--- src/rtl/i2c_bus_watchdog.sv ---
// i2c_bus_watchdog
//   Watches the I2C bus for SCL or SDA stuck low. While the bus is low the
//   external millisecond timeout counter is enabled and fed a 1 ms tick. If
//   that counter times out, SCL is clocked until the slave lets SDA go (up to
//   RECOV_PULSES times), a STOP is generated, and the bus is checked again.
//
// Ports
//   sys_clk, sys_rst_n : clock, asynchronous active-low reset
//   wd_enable          : enables entry into monitoring
//   scl_in, sda_in     : raw pad levels (asynchronous)
//   clr_stuck          : leaves FAULT and clears stuck_flag
//   timeout            : from the external timeout counter
//   cnt_en, cnt_size, cnt_pulse : control of the external timeout counter
//   scl_oe, sda_oe     : open-drain pull-low enables (1 = drive low)
//   recov_busy         : recovery or STOP in progress
//   recov_done         : one-cycle pulse after a successful recovery
//   stuck_flag         : sticky, recovery failed
//   recov_cnt          : successful recoveries, saturating at 255
module i2c_bus_watchdog #(
  parameter int CLK_PER_MS   = 33000,
  parameter int TIMEOUT_MS   = 25,
  parameter int HALF_CLKS    = 165,
  parameter int RECOV_PULSES = 9
) (
  input  logic        sys_clk,
  input  logic        sys_rst_n,
  input  logic        wd_enable,
  input  logic        scl_in,
  input  logic        sda_in,
  input  logic        clr_stuck,
  input  logic        timeout,
  output logic        cnt_en,
  output logic [10:0] cnt_size,
  output logic        cnt_pulse,
  output logic        scl_oe,
  output logic        sda_oe,
  output logic        recov_busy,
  output logic        recov_done,
  output logic        stuck_flag,
  output logic [7:0]  recov_cnt
);

  localparam logic [15:0] C_PRESC_LAST = 16'(CLK_PER_MS - 1);
  localparam logic [11:0] C_HALF_LAST  = 12'(HALF_CLKS - 1);
  localparam logic [3:0]  C_PULSES     = 4'(RECOV_PULSES);

  typedef enum logic [2:0] {
    S_IDLE, S_MON, S_RC_LO, S_RC_HI, S_ST_A, S_ST_B, S_ST_C, S_FAULT
  } state_t;

  state_t      r_state;
  logic        r_scl_meta, r_scl_s, r_sda_meta, r_sda_s;
  logic [15:0] r_presc;
  logic [11:0] r_half;
  logic [3:0]  r_pulse_cnt;
  logic        r_cnt_en, r_cnt_pulse, r_scl_oe, r_sda_oe;
  logic        r_recov_busy, r_recov_done, r_stuck_flag;
  logic [7:0]  r_recov_cnt;

  logic        w_bus_low;
  logic        w_half_last;
  logic [3:0]  w_pulse_nxt;

  function automatic logic [7:0] sat_inc8(input logic [7:0] v);
    return (v == 8'hFF) ? v : v + 8'd1;
  endfunction

  assign w_bus_low   = ~r_scl_s | ~r_sda_s;
  assign w_half_last = (r_half == C_HALF_LAST);
  assign w_pulse_nxt = r_pulse_cnt + 4'd1;

  // Synchronizer stage: pads idle high, so reset to 1 to avoid a false low.
  always_ff @(posedge sys_clk or negedge sys_rst_n) begin
    if (!sys_rst_n) begin
      r_scl_meta <= 1'b1;
      r_scl_s    <= 1'b1;
      r_sda_meta <= 1'b1;
      r_sda_s    <= 1'b1;
    end else begin
      r_scl_meta <= scl_in;
      r_scl_s    <= r_scl_meta;
      r_sda_meta <= sda_in;
      r_sda_s    <= r_sda_meta;
    end
  end

  // Prescaler stage: value k during the k-th cycle of MON (mod CLK_PER_MS).
  always_ff @(posedge sys_clk or negedge sys_rst_n) begin
    if (!sys_rst_n) begin
      r_presc <= 16'd0;
    end else if (!r_cnt_en || r_presc == C_PRESC_LAST) begin
      r_presc <= 16'd0;
    end else begin
      r_presc <= r_presc + 16'd1;
    end
  end

  // Control FSM stage: all outputs are registered alongside the state.
  always_ff @(posedge sys_clk or negedge sys_rst_n) begin
    if (!sys_rst_n) begin
      r_state      <= S_IDLE;
      r_half       <= 12'd0;
      r_pulse_cnt  <= 4'd0;
      r_cnt_en     <= 1'b0;
      r_cnt_pulse  <= 1'b0;
      r_scl_oe     <= 1'b0;
      r_sda_oe     <= 1'b0;
      r_recov_busy <= 1'b0;
      r_recov_done <= 1'b0;
      r_stuck_flag <= 1'b0;
      r_recov_cnt  <= 8'd0;
    end else begin
      r_cnt_pulse  <= 1'b0;
      r_recov_done <= 1'b0;
      r_half       <= r_half + 12'd1;
      case (r_state)
        S_IDLE: begin
          if (wd_enable && w_bus_low) begin
            r_state  <= S_MON;
            r_cnt_en <= 1'b1;
            r_half   <= 12'd0;
          end
        end
        S_MON: begin
          // Timeout wins over a release seen in the same cycle.
          if (timeout) begin
            r_state      <= S_RC_LO;
            r_cnt_en     <= 1'b0;
            r_scl_oe     <= 1'b1;
            r_recov_busy <= 1'b1;
            r_pulse_cnt  <= 4'd0;
            r_half       <= 12'd0;
          end else if (!w_bus_low || !wd_enable) begin
            r_state  <= S_IDLE;
            r_cnt_en <= 1'b0;
            r_half   <= 12'd0;
          end else begin
            // Tick lands on the cycle after the prescaler wraps, so the
            // first one is CLK_PER_MS cycles after cnt_en rises.
            r_cnt_pulse <= (r_presc == C_PRESC_LAST);
          end
        end
        S_RC_LO: begin
          if (w_half_last) begin
            r_state  <= S_RC_HI;
            r_scl_oe <= 1'b0;
            r_half   <= 12'd0;
          end
        end
        S_RC_HI: begin
          if (w_half_last) begin
            r_pulse_cnt <= w_pulse_nxt;
            r_half      <= 12'd0;
            r_scl_oe    <= 1'b1;
            if (r_sda_s || w_pulse_nxt == C_PULSES) begin
              r_state  <= S_ST_A;
              r_sda_oe <= 1'b1;
            end else begin
              r_state <= S_RC_LO;
            end
          end
        end
        S_ST_A: begin
          if (w_half_last) begin
            r_state  <= S_ST_B;
            r_scl_oe <= 1'b0;
            r_half   <= 12'd0;
          end
        end
        S_ST_B: begin
          // SDA rising while SCL is high forms the STOP condition.
          if (w_half_last) begin
            r_state  <= S_ST_C;
            r_sda_oe <= 1'b0;
            r_half   <= 12'd0;
          end
        end
        S_ST_C: begin
          if (w_half_last) begin
            r_recov_busy <= 1'b0;
            r_half       <= 12'd0;
            if (r_scl_s && r_sda_s) begin
              r_state      <= S_IDLE;
              r_recov_done <= 1'b1;
              r_recov_cnt  <= sat_inc8(r_recov_cnt);
            end else begin
              r_state      <= S_FAULT;
              r_stuck_flag <= 1'b1;
            end
          end
        end
        S_FAULT: begin
          if (clr_stuck) begin
            r_state      <= S_IDLE;
            r_stuck_flag <= 1'b0;
            r_half       <= 12'd0;
          end
        end
        default: begin
          r_state      <= S_IDLE;
          r_cnt_en     <= 1'b0;
          r_scl_oe     <= 1'b0;
          r_sda_oe     <= 1'b0;
          r_recov_busy <= 1'b0;
        end
      endcase
    end
  end

  assign cnt_en     = r_cnt_en;
  assign cnt_size   = 11'(TIMEOUT_MS);
  assign cnt_pulse  = r_cnt_pulse;
  assign scl_oe     = r_scl_oe;
  assign sda_oe     = r_sda_oe;
  assign recov_busy = r_recov_busy;
  assign recov_done = r_recov_done;
  assign stuck_flag = r_stuck_flag;
  assign recov_cnt  = r_recov_cnt;

endmodule

--- config.mk ---
export PLATFORM = asap7
export DESIGN_NAME = i2c_bus_watchdog
export DESIGN_NICKNAME = d
export VERILOG_FILES = /design/src/rtl/i2c_bus_watchdog.sv
export SDC_FILE = /design/constraint.sdc
export NUM_CORES = 1
export LEC_CHECK = 0
export ABC_AREA = 1
export BUFFER_PORTS_ARGS = -buffer_cell BUFx2_ASAP7_75t_R
export CAP_MARGIN = 40
export CORE_MARGIN = 1
export CORE_UTILIZATION = 38
export CORNER = WC
export DETAILED_ROUTE_END_ITERATION = 7
export RECOVER_POWER = 50
export SKIP_LAST_GASP = 1
export SLEW_MARGIN = 20
export SYNTH_ARGS = -nofsm -noshare
export SYNTH_HDL_FRONTEND = slang
export SYNTH_SLANG_ARGS = --single-unit
export TNS_END_PERCENT = 30
--- constraint.sdc ---
# times in ps, capacitances in fF
create_clock -name sys_clk -period 765 [get_ports sys_clk]
set_input_delay 153 -clock sys_clk [delete_from_list [all_inputs] [get_ports sys_clk]]
set_output_delay 153 -clock sys_clk [all_outputs]
set_load 3 [all_outputs]
==> After elaboration in Yosys (flattened, before gate mapping) <==
Cells that the tools add are included.
{ "word_totals": {"reg_bits": 54, "elab_cells": 116} }
{ "classes": {"addsub": 4, "n_mux": 44, "eq_ne": 23, "bitwise": 4, "reduce_logical": 25} }
{ "ops": {"columns": ["op", "count"], "rows": [
  ["12-bit 2-to-1 mux", 5],
  ["12-bit one-hot mux with 4 select lines", 1],
  ["3-bit 2-to-1 mux", 11],
  ["3-bit one-hot mux with 8 select lines", 1],
  ["2-bit != test (second input constant)", 10],
  ["1-bit 2-to-1 mux", 17],
  ["16-bit by 1-bit adder with 16-bit output (second input constant)", 1],
  ["16-bit == test (second input constant)", 1],
  ["16-bit 2-to-1 mux", 1],
  ["4-bit AND reduction", 4],
  ["12-bit by 1-bit adder with 12-bit output (second input constant)", 1],
  ["12-bit by 8-bit == test with 1-bit output (second input constant)", 1],
  ["3-bit == test (second input constant)", 4],
  ["2-bit nonzero test", 5],
  ["3-bit AND reduction", 3],
  ["8-bit by 1-bit adder with 8-bit output (second input constant)", 1],
  ["8-bit == test (second input constant)", 1],
  ["4-bit 2-to-1 mux", 2],
  ["1-bit one-hot mux with 2 select lines", 4],
  ["4-bit one-hot mux with 2 select lines", 1],
  ["8-bit AND reduction", 1],
  ["3-bit by 2-bit == test with 1-bit output (second input constant)", 2],
  ["5-bit OR reduction", 1],
  ["4-bit by 1-bit adder with 4-bit output (second input constant)", 1],
  ["13 further kinds", 20]
]} }

==> Depth between registers and ports, before layout <==
Gate-level depths: netlist of run 1.
{ "depth": {"depth_word": 7, "depth_mapped": 9} }

==> Worst setup path after synthesis of run 1 <==
No wires, ideal clock.
{ "synth_timing": {"path_type": "register -> register", "start": "register r_half[9]", "end": "register r_half[11]", "arrival_time_ps": 384.8, "path_stages_with_launch": 8, "path_slack_ps": 340.1, "n_path_buf": 0, "required_time_ps": 724.9, "setup_ps": 40.1, "synth_period_minus_slack_ps": 424.9, "path_cell_list": "DFFASRHQNx1 > NAND2x2 > INVx2 > NAND2x2 > NOR3x2 > OAI21x1 > NOR2x2 > AOI21x1"} }
{ "synth_between": {"elab_chain_cells": 4} }
{ "synth_lines": {"columns": ["item", "line_no", "source"], "rows": [
  ["start, declared", "54", "logic [11:0] r_half;"],
  ["start signal, assigned", "115", "r_half <= r_half + 12'd1;"],
  ["12-bit by 1-bit adder with 12-bit output", "115", null],
  ["12-bit 2-to-1 mux", "133", "end else if (!w_bus_low || !wd_enable) begin"],
  ["12-bit 2-to-1 mux", "126", "if (timeout) begin"],
  ["12-bit one-hot mux with 4 select lines (*)", "116", "case (r_state)"]
]} }
Mark *: on every way between the ends. The rest lies on a longest branch, timed or not.
A chain may end at the register's enable or synchronous reset.

==> Worst setup path in the final report of run 1 <==
{ "layout_timing": {"start": "register r_state[0]", "end": "register r_half[11]"} }
{ "layout_between": {"elab_chain_cells": 3} }
{ "layout_lines": {"columns": ["item", "line_no", "source"], "rows": [
  ["start, declared", "51", "state_t r_state;"],
  ["start signal, assigned", "101", "r_state <= S_IDLE;"],
  ["start signal, assigned", "119", "r_state <= S_MON;"],
  ["start signal, assigned", "127", "r_state <= S_RC_LO;"],
  ["3-bit == test or 3-bit by 2-bit == test with 1-bit output (tied branches)", "116", null],
  ["5-bit OR reduction (no source line)", null, null],
  ["12-bit one-hot mux with 4 select lines (*)", "116", null]
]} }
Marked as above.

==> impl_metrics.csv, run 1 <==
group,metric,value,unit
sta,setup_viol,0,
sta,timing.setup.tns,0,ps
critical_path,reg2reg_slack,269,ps
routing,vias_per_cell,5.750,
cells_and_area,areaGrowthSynthToFinish,11.86,%
sta,maxSlewHeadroom,35.93,%
floorplanning,initial_core_util,38.94,%
critical_path,critical-path-top-delay-family,"flip-flops",
sta,fin_crit_sh,64.87,%
floorplanning,die_w,13.59,um
sta,rsz0062_at_grt,"no",
critical_path,cpPeakStageDelay,155,ps
critical_path,worst-path-buf-inv,2,
critical_path,crit_path_end_kind,"register",
synthesis,synth-seq-cells,54,
critical_path,crit_path_top_delay_cell,"DFFASRHQNx1",
placed_design,dp_hpwl,615.4,um
pwr,max-vdd-ir-drop,1.081,mV
sta,hold_viol_final,0,
critical_path,crit_required,821,ps
placed_design,placed_cell_area,56.47,sq um
grt,grt_usage,5.694,%
placed_design,dp_slack,276.2,ps
clock_tree,root_buffer,"BUFx4",
sta,hold_ws,57.41,ps
cells_and_area,diodes,0,
routing,wirelength_m2,346,um
cells_and_area,nets,458,
placed_design,port_buffers,21,
synthesis,synth_area,51.03,sq um
cells_and_area,num-fill-cells,733,
synthesis,synth.largest_area_cell,"DFFASRHQNx1",
hold_path,whs_path_depth,1,
routing,routed.top_layer,"M5",
clock_tree,clk_pin_slew,48,ps
synthesis,synth_warnings,1,
synthesis,synthTopCellsByArea,"DFFASRHQNx1, NAND2x1, NOR2x1",
routing,drt_pass1_iterations,3,
floorplanning,ios,33,
cells_and_area,final_cells,536,
floorplanning,core,131.0,sq um
grt,grt_pass1_vias,2943,
grt,grt_max_degree,30,
synthesis,synth.cells.most_frequent,"DFFASRHQNx1, INVx1, NAND2x1, NOR2x1, OAI21x1",
pwr,total_power,175.1,uW
routing,vias,3082,
floorplanning,die_y,13.59,um
critical_path,crit_chain,"INVx2, AND3x4, INVx3, OAI21x1, NOR2x2, AOI21x1",
cells_and_area,fin_area,57.08,sq um
routing,wirelength,802,um
clock_tree,postCtsHoldBufs,0,
clock_tree,clock_latency,88,ps
grt,grt_pass1_wl,1354,um
routing,drt_iter0_drc,80,
sta,fin_skew,6.230,ps
clock_tree,clk_path_buf_depth,2,
pwr,combPwrFrac,44.6,%
floorplanning,die_area,184.6,sq um
placed_design,dp_cells,528,
routing,drc,0,
sta,worst_slack,268.7,ps
routing,post_drt_wl_per_cell,1.496,um
clock_tree,post_cts_resized,0,
clock_tree,cts.htree.levels,2,
hold_path,hp-start,"sda_in",
sta,fmax,2.015,GHz
critical_path,reg2reg_depth,6,
clock_tree,cts_buffers,5,
routing,dr_wl_m4,51,um
hold_path,min_to,"r_sda_meta",
job,maxCapViolations,0,
sta,drv_slew,0,
critical_path,start_kind,"register",
pwr,clkPwrFrac,19.7,%
synthesis,ys_types,33,
critical_path,r2r-start,"r_state[0]",
run_status,status,"finished clean",
cells_and_area,drive_above_1_share,19.47,%
synthesis,ys.flop_type,"DFFASRHQNx1",
clock_tree,cts.sinks,54,
placed_design,gp_congestion,0.5520,
hold_path,hold_path.class,"primary input to register",
pwr,p_switching,84.61,uW
synthesis,synth_cells,375,
critical_path,worstSetupPathType,"register to register",
cells_and_area,final_core_util,43.56,%
routing,wl_m3,385,um
pwr,internal-power,89.98,uW
synthesis,synth_top_area_share,40.11,%
clock_tree,cts_setup_buffers,0,
sta,tightestPinTransition,205.0,ps
synthesis,synth_area_per_cell,0.1361,sq um
pwr,seq_power_share,35.6,%
clock_tree,cts_tree,"built",
pwr,leakagePower,545.0,nW
grt,gr-total-overflow,0,
floorplanning,core.rowCount,42,
sta,min_period,496.3,ps
critical_path,arrival,553,ps
critical_path,timing.rr.end,"r_half[11]",
synthesis,synthArstFlopShare,100.0,%
pwr,powerDensity,3068,mW/mm^2
pwr,p_sw_share,48.31,%
critical_path,crit_fanout,11,
synthesis,ys_seq_area_share,40.11,%
routing,antenna_left,0,
==> metal layers <==
layer / vias up / global-route usage (%)
M7: - / 0
M4: 16 / 1.890
M6: 0 / 0
M1: 1238 / -
M3: 106 / 11.06
M5: 0 / 1.562
M2: 1722 / 13.36
==> worst max path at each step <==
stage,from,end,slack [ps],cells after the start
6_report,r_state[0],r_half[11],269,6
5_1_grt,r_state[0],r_half[11],249,7
4_1_cts,r_state[0],r_half[11],269,6
3_5_place_dp,r_state[0],r_half[11],276,6
3_3_place_gp,r_state[0],r_half[11],283,6
2_1_floorplan,r_half[9],r_half[11],340,7
==> registers in the layout (all words and copies together), names as in the netlist, 3 cells and up <==
| register | count |
|---|---|
| r_half | 12 |
| recov_cnt | 8 |
| r_pulse_cnt | 4 |
| r_state | 3 |
| r_presc | 16 |
==> power groups by stage <==
| stage | logic (mW) | clock network, mW | registers, mW |
|---|---|---|---|
| 6_report | 0.0782 | 0.0346 | 0.0624 |
| 3_5_place_dp | 0.0792 | 0 | 0.0643 |
| 4_1_cts | 0.0795 | 0.0358 | 0.0628 |
| 5_1_grt | 0.0828 | 0.0377 | 0.0632 |
| 3_3_place_gp | 0.0789 | 0 | 0.0641 |
| 2_1_floorplan | 0.0781 | 0 | 0.0588 |
==> cells in the final DEF, fill, tap and decap left out <==
cell type    synthesis  routed
AOI22x1              2       2
OA21x2               6       6
INVx6                0       2
BUFx4                0       5
BUFx2               13      22
NOR3x1               4       5
NAND2x2              7       6
DFFASRHQNx1         54      54
AND4x1               1       1
AND2x2              11      11
AO31x2               1       1
AOI211x1             2       2
NAND3x1             14      14
OR4x1                2       2
AOI21x1              9       9
NOR2x1              49      49
TIELOx1              1       8
OR3x1                7       7
INVx2                7       7
AO21x1              10      10
XOR2x2              15      15
OR2x2                1       1
INVx3                1       2
AND3x4               1       1
NAND2x1             49      50
XNOR2x2              3       3
TIEHIx1              1      57
AND2x4               1       1
OAI21x1             23      23
AND3x1              17      17
NOR2x2               4       4
INVx5                1       1
INVx1               54      54
==> logic make-up (layout without fill, tap and decap cells) <==
group / Yosys count / count (layout) / synth area share (%)
buf+inv: 79 / 93 / 8.486
xor+xnor: 18 / 18 / 5.657
simple gates: 169 / 169 / 33.63
other cells: 2 / 65 / 0.1714
flops: 54 / 54 / 40.11
compound gates: 53 / 53 / 11.94
==> final cells by class <==
class	instances	area [sq um]	share of cell area (%)
Sequential cell	54	20.47	35.86
Tap cell	84	2.449	4.291
Clock buffer	5	0.5103	0.8940
Multi-Input combinational cell	240	25.95	45.47
Inverter	63	2.945	5.160
Clock inverter	3	0.3062	0.5364
Timing Repair Buffer	22	1.604	2.810
Tie cell	65	2.843	4.981
No activity file was read; power rests on OpenSTA's default activity.
==> run 2, diff against run 1 <==
==> constraint.sdc (replaced) <==
# times in ps, capacitances in fF
create_clock -name sys_clk -period 397 [get_ports sys_clk]
set_input_delay 79.4 -clock sys_clk [delete_from_list [all_inputs] [get_ports sys_clk]]
set_output_delay 79.4 -clock sys_clk [all_outputs]
set_load 3 [all_outputs]
==> run 2 against run 1 <==
Non-clock buffer count rose by 49. Via count rose by 6.7%. First-iteration DRC count fell by 54%. Routed wire length rose by 4.5%. Largest cell class unchanged.
==> impl_metrics.csv, run 2 (synthesis results as in run 1) <==
group,metric,value,unit
critical_path,arrival,450,ps
routing,drt_iter0_drc,37,
cells_and_area,final_common_cell,"BUFx2",
cells_and_area,final_cells,585,
cells_and_area,layout_common_cells,"BUFx2, TIEHIx1, INVx1, DFFASRHQNx1, NAND2x1",
critical_path,reg2reg_depth,7,
placed_design,port_buffers,21,
grt,grt_pass1_wl,1434,um
pwr,max-vdd-ir-drop,2.763,mV
critical_path,r2r-start,"r_state[1]",
hold_path,hp-start,"sda_in",
sta,hold_ws,11.83,ps
clock_tree,cts.sinks,54,
placed_design,dp_hpwl,680.8,um
routing,drt_pass1_iterations,3,
floorplanning,die_area,184.6,sq um
critical_path,worstSetupPathType,"register to register",
placed_design,placed_cell_area,59.43,sq um
sta,drv_slew,0,
sta,rsz0062_at_grt,"yes",
floorplanning,die_y,13.59,um
sta,fin_skew,6.704,ps
sta,hold_viol_final,0,
routing,post_drt_wl_per_cell,1.432,um
clock_tree,clock_latency,87,ps
cells_and_area,fin_area,61.16,sq um
hold_path,min_to,"r_sda_meta",
cells_and_area,nets,507,
sta,maxSlewHeadroom,31.05,%
critical_path,start_kind,"register",
critical_path,crit_required,457,ps
cells_and_area,num-fill-cells,727,
sta,tightestPinTransition,220.6,ps
grt,gr-total-overflow,0,
placed_design,dp_cells,567,
clock_tree,clk_pin_slew,47,ps
hold_path,whs_path_depth,2,
floorplanning,initial_core_util,38.94,%
pwr,leakagePower,629.8,nW
job,maxCapViolations,0,
cells_and_area,top_register,"r_presc",
routing,antenna_left,0,
pwr,powerDensity,5979,mW/mm^2
placed_design,gp_congestion,0.5239,
clock_tree,cts_buffers,5,
floorplanning,die_w,13.59,um
cells_and_area,largest_reg_flops,16,
routing,wirelength,838,um
sta,min_period,389.9,ps
cells_and_area,diodes,0,
clock_tree,cts.htree.levels,2,
routing,vias_per_cell,5.624,
pwr,total_power,365.7,uW
hold_path,hold_path.class,"primary input to register",
cells_and_area,drive_above_1_share,28.34,%
sta,fmax,2.565,GHz
floorplanning,ios,33,
routing,wirelength_m2,349,um
cells_and_area,areaGrowthSynthToFinish,19.86,%
floorplanning,core,131.0,sq um
sta,setup_viol,0,
grt,grt_max_degree,31,
critical_path,timing.rr.end,"recov_cnt[0]",
floorplanning,core.rowCount,42,
clock_tree,root_buffer,"BUFx4",
grt,grt_usage,6.005,%
routing,vias,3290,
sta,fin_crit_sh,98.21,%
run_status,status,"finished clean",
cells_and_area,final_core_util,46.67,%
grt,grt_pass1_vias,3235,
clock_tree,cts_tree,"built",
routing,drc,0,
critical_path,reg2reg_slack,7,ps
critical_path,crit_path_end_kind,"register",
routing,dr_wl_m4,57,um
clock_tree,clk_path_buf_depth,2,
routing,wl_m3,413,um
critical_path,crit_fanout,6,
-- run 2: cell count changes in the layout (fill, tap and decap cells not counted), moves of 2 or more --
cell / delta
AND3x2: +2
AND3x1: -2
BUFx2: +39
BUFx3: +10
INVx6: -2
-- run 2: what timing repair did --
action	4_1_cts	5_1_grt
hold buffers	2	0
pin swaps	1	5
endpoints found under the setup margin	18	27
setup buffers	1	7
hold endpoints to repair	2	0
gates resized for setup	0	5
-- run 2: cell type report --
cell class              count  area [sq um]  share of cell area, %
flip-flops and latches     54         20.47                  33.47
clock inverters             2        0.1895                 0.3099
multi-input cells         240         26.23                  42.88
inverters                  63         2.945                  4.815
well taps                  84         2.449                  4.005
tie cells                  65         2.843                  4.648
repair buffers             71         5.322                  8.701
clock buffers               6        0.7144                  1.168
-- run 2: power breakdown --
part	leakage (nW)	switching (mW)	total, mW	internal (mW)
Sequential	107	0.00996	0.110	0.0997
Combinational	507	0.115	0.186	0.0700
Clock	15.7	0.0417	0.0703	0.0286
Total	630	0.167	0.366	0.198
-- run 2: worst max path at each step --
stage / startpoint / to / slack, ps
2_1_floorplan: r_half[9] / r_half[11] / -27
3_3_place_gp: r_state[1] / r_state[0] / -5
3_5_place_dp: r_state[1] / r_state[0] / -11
4_1_cts: r_state[2] / r_state[0] / -6
5_1_grt: r_state[1] / r_half[11] / -13
6_report: r_state[1] / recov_cnt[0] / 7
-- run 2: per-layer routing --
layer	up-vias	GRT usage, %	part of all wire, %
M1	1335	-	-
M2	1821	13.55	42
M3	117	12.54	49
M4	17	1.714	6.8
M5	0	1.355	2.0
M6	0	0	0
M7	-	0	0
-- run 2: worst max-delay path: stages, from the launching register on --
cell and delay (ps):
DFFASRHQNx1 107, BUFx2 41, NOR2x1 28, AND3x2 56
NAND3x1 25, INVx2 22, NAND2x2 27, XOR2x2 56
-- run 2: stage by stage --
stage               setup slack (ps)  setup TNS [ps]
finish                         7.099               0
CTS                           -5.621          -25.83
global placement              -4.523          -13.92
floorplan                     -26.78          -213.5
global route                  -12.74          -105.5
detailed placement            -11.20          -48.64
==> run 3, diff against run 2 <==
--- a/config.mk
+++ b/config.mk
@@ -11,6 +11,7 @@
 export CORE_MARGIN = 1
 export CORE_UTILIZATION = 38
 export CORNER = WC
+export CTS_BUF_LIST = BUFx8_ASAP7_75t_R
 export DETAILED_ROUTE_END_ITERATION = 7
 export RECOVER_POWER = 50
 export SKIP_LAST_GASP = 1
==> run 3 against run 2 <==
Setup slack improved by 1.5 ps. Non-clock buffer count fell by 4. Critical endpoint is now r_pulse_cnt[0]. Critical path depth did not move. Largest cell class unchanged. Final cell count fell by 0.68%. Via count fell by 1.1%.
==> impl_metrics.csv, run 3 (synthesis results as in run 1) <==
group,metric,value,unit
run_status,status,"finished clean",
routing,drt_iter0_drc,37,
pwr,powerDensity,6137,mW/mm^2
placed_design,dp_hpwl,680.8,um
clock_tree,postCtsHoldBufs,0,
floorplanning,initial_core_util,38.94,%
cells_and_area,top_register,"r_presc",
cells_and_area,final_core_util,46.61,%
routing,drc,0,
critical_path,worstSetupPathType,"register to register",
floorplanning,die_y,13.59,um
sta,hold_viol_final,0,
cells_and_area,layout_common_cells,"BUFx2, TIEHIx1, INVx1, DFFASRHQNx1, NAND2x1",
clock_tree,cts.htree.levels,2,
sta,maxSlewHeadroom,30.12,%
critical_path,r2r-start,"r_half[5]",
grt,gr-total-overflow,0,
pwr,total_power,374.8,uW
pwr,max-vdd-ir-drop,2.660,mV
routing,vias,3255,
routing,dr_wl_m4,52,um
hold_path,min_to,"r_sda_meta",
routing,antenna_left,0,
critical_path,crit_path_end_kind,"register",
sta,fin_crit_sh,97.84,%
cells_and_area,largest_reg_flops,16,
routing,wl_m3,415,um
clock_tree,cts_buffers,5,
routing,wirelength_m2,353,um
sta,worst_slack,8.594,ps
grt,grt_pass1_vias,3228,
grt,grt_usage,6.005,%
cells_and_area,num-fill-cells,727,
pwr,leakagePower,628.2,nW
cells_and_area,areaGrowthSynthToFinish,19.69,%
clock_tree,clock_latency,71,ps
hold_path,whs_path_depth,1,
placed_design,port_buffers,21,
critical_path,start_kind,"register",
cells_and_area,nets,503,
clock_tree,root_buffer,"BUFx8",
critical_path,arrival,429,ps
sta,min_period,388.4,ps
cells_and_area,ff_latch_area,20.47,sq um
critical_path,reg2reg_slack,9,ps
critical_path,crit_required,438,ps
grt,grt_pass1_wl,1433,um
cells_and_area,fin_area,61.08,sq um
routing,wirelength,840,um
routing,vias_per_cell,5.602,
floorplanning,die_area,184.6,sq um
sta,setup_viol,0,
routing,post_drt_wl_per_cell,1.446,um
placed_design,placed_cell_area,59.43,sq um
clock_tree,cts_tree,"built",
cells_and_area,diodes,0,
job,maxCapViolations,0,
critical_path,reg2reg_depth,7,
cells_and_area,multiInputGateArea,26.23,sq um
sta,fin_skew,4.037,ps
hold_path,hp-start,"sda_in",
grt,grt_max_degree,31,
cells_and_area,final_common_cell,"BUFx2",
sta,tightestPinTransition,223.6,ps
floorplanning,core.rowCount,42,
sta,rsz0062_at_grt,"yes",
placed_design,gp_congestion,0.5239,
hold_path,hold_path.class,"primary input to register",
routing,drt_pass1_iterations,3,
floorplanning,ios,33,
clock_tree,cts.sinks,54,
clock_tree,clk_path_buf_depth,2,
sta,fmax,2.575,GHz
clock_tree,clk_pin_slew,29,ps
floorplanning,core,131.0,sq um
floorplanning,die_w,13.59,um
sta,drv_slew,0,
sta,timing.setup.tns,0,ps
placed_design,dp_slack,-11.20,ps
critical_path,crit_fanout,4,
cells_and_area,drive_above_1_share,27.77,%
critical_path,timing.rr.end,"r_pulse_cnt[0]",
-- run 3: worst max-delay path, stage by stage (launching register included) --
cell	delay (ps)
DFFASRHQNx1	122
INVx1	50
NAND2x1	23
NOR2x1	22
NAND3x1	33
BUFx2	45
OR3x1	45
OAI21x1	19
-- run 3: through the flow --
stage                     instances  hold slack (ps)
after floorplan                 438            36.56
after global placement          567            67.33
after detailed placement        567            69.66
after CTS                       576            4.640
after global routing            581            2.587
final                           581            6.306
-- run 3: report_power, final --
| part | switching [mW] | internal [mW] | leakage (nW) |
|---|---|---|---|
| sequential | 0.00999 | 0.100 | 107 |
| clock | 0.0425 | 0.0365 | 20.4 |
| combinational | 0.115 | 0.0696 | 501 |
-- run 3: how the worst max path moves through the flow --
stage	start	end	slack (ps)	cells after the start
after global routing	r_half[5]	r_pulse_cnt[0]	-9	7
after floorplan	r_half[9]	r_half[11]	-27	7
after detailed placement	r_state[1]	r_state[0]	-11	8
final	r_half[5]	r_pulse_cnt[0]	9	7
after CTS	r_state[2]	r_state[0]	-4	7
after global placement	r_state[1]	r_state[0]	-5	8
-- run 3: what timing repair did --
action / CTS / global route
cloned: 0 / 0
resized for setup: 0 / 5
pin swaps: 0 / 3
endpoints found under the setup margin: 13 / 26
setup buffers: 1 / 5
-- run 3: layer usage --
layer	up-vias	global-route usage [%]	share of wire [%]
M7	-	0	0
M6	0	0	0
M5	0	1.424	2.1
M4	18	1.692	6.2
M3	112	12.58	49
M2	1798	13.47	42
M1	1327	-	-
-- run 3: area by class of cell --
| type | instances | share of cell area (%) |
|---|---|---|
| multi-input cells | 240 | 42.95 |
| clock buffers | 5 | 1.432 |
| tie cells | 65 | 4.655 |
| repair buffers | 67 | 8.212 |
| clock inverters | 3 | 0.4058 |
| flip-flops and latches | 54 | 33.52 |
| inverters | 63 | 4.822 |
| well taps | 84 | 4.011 |
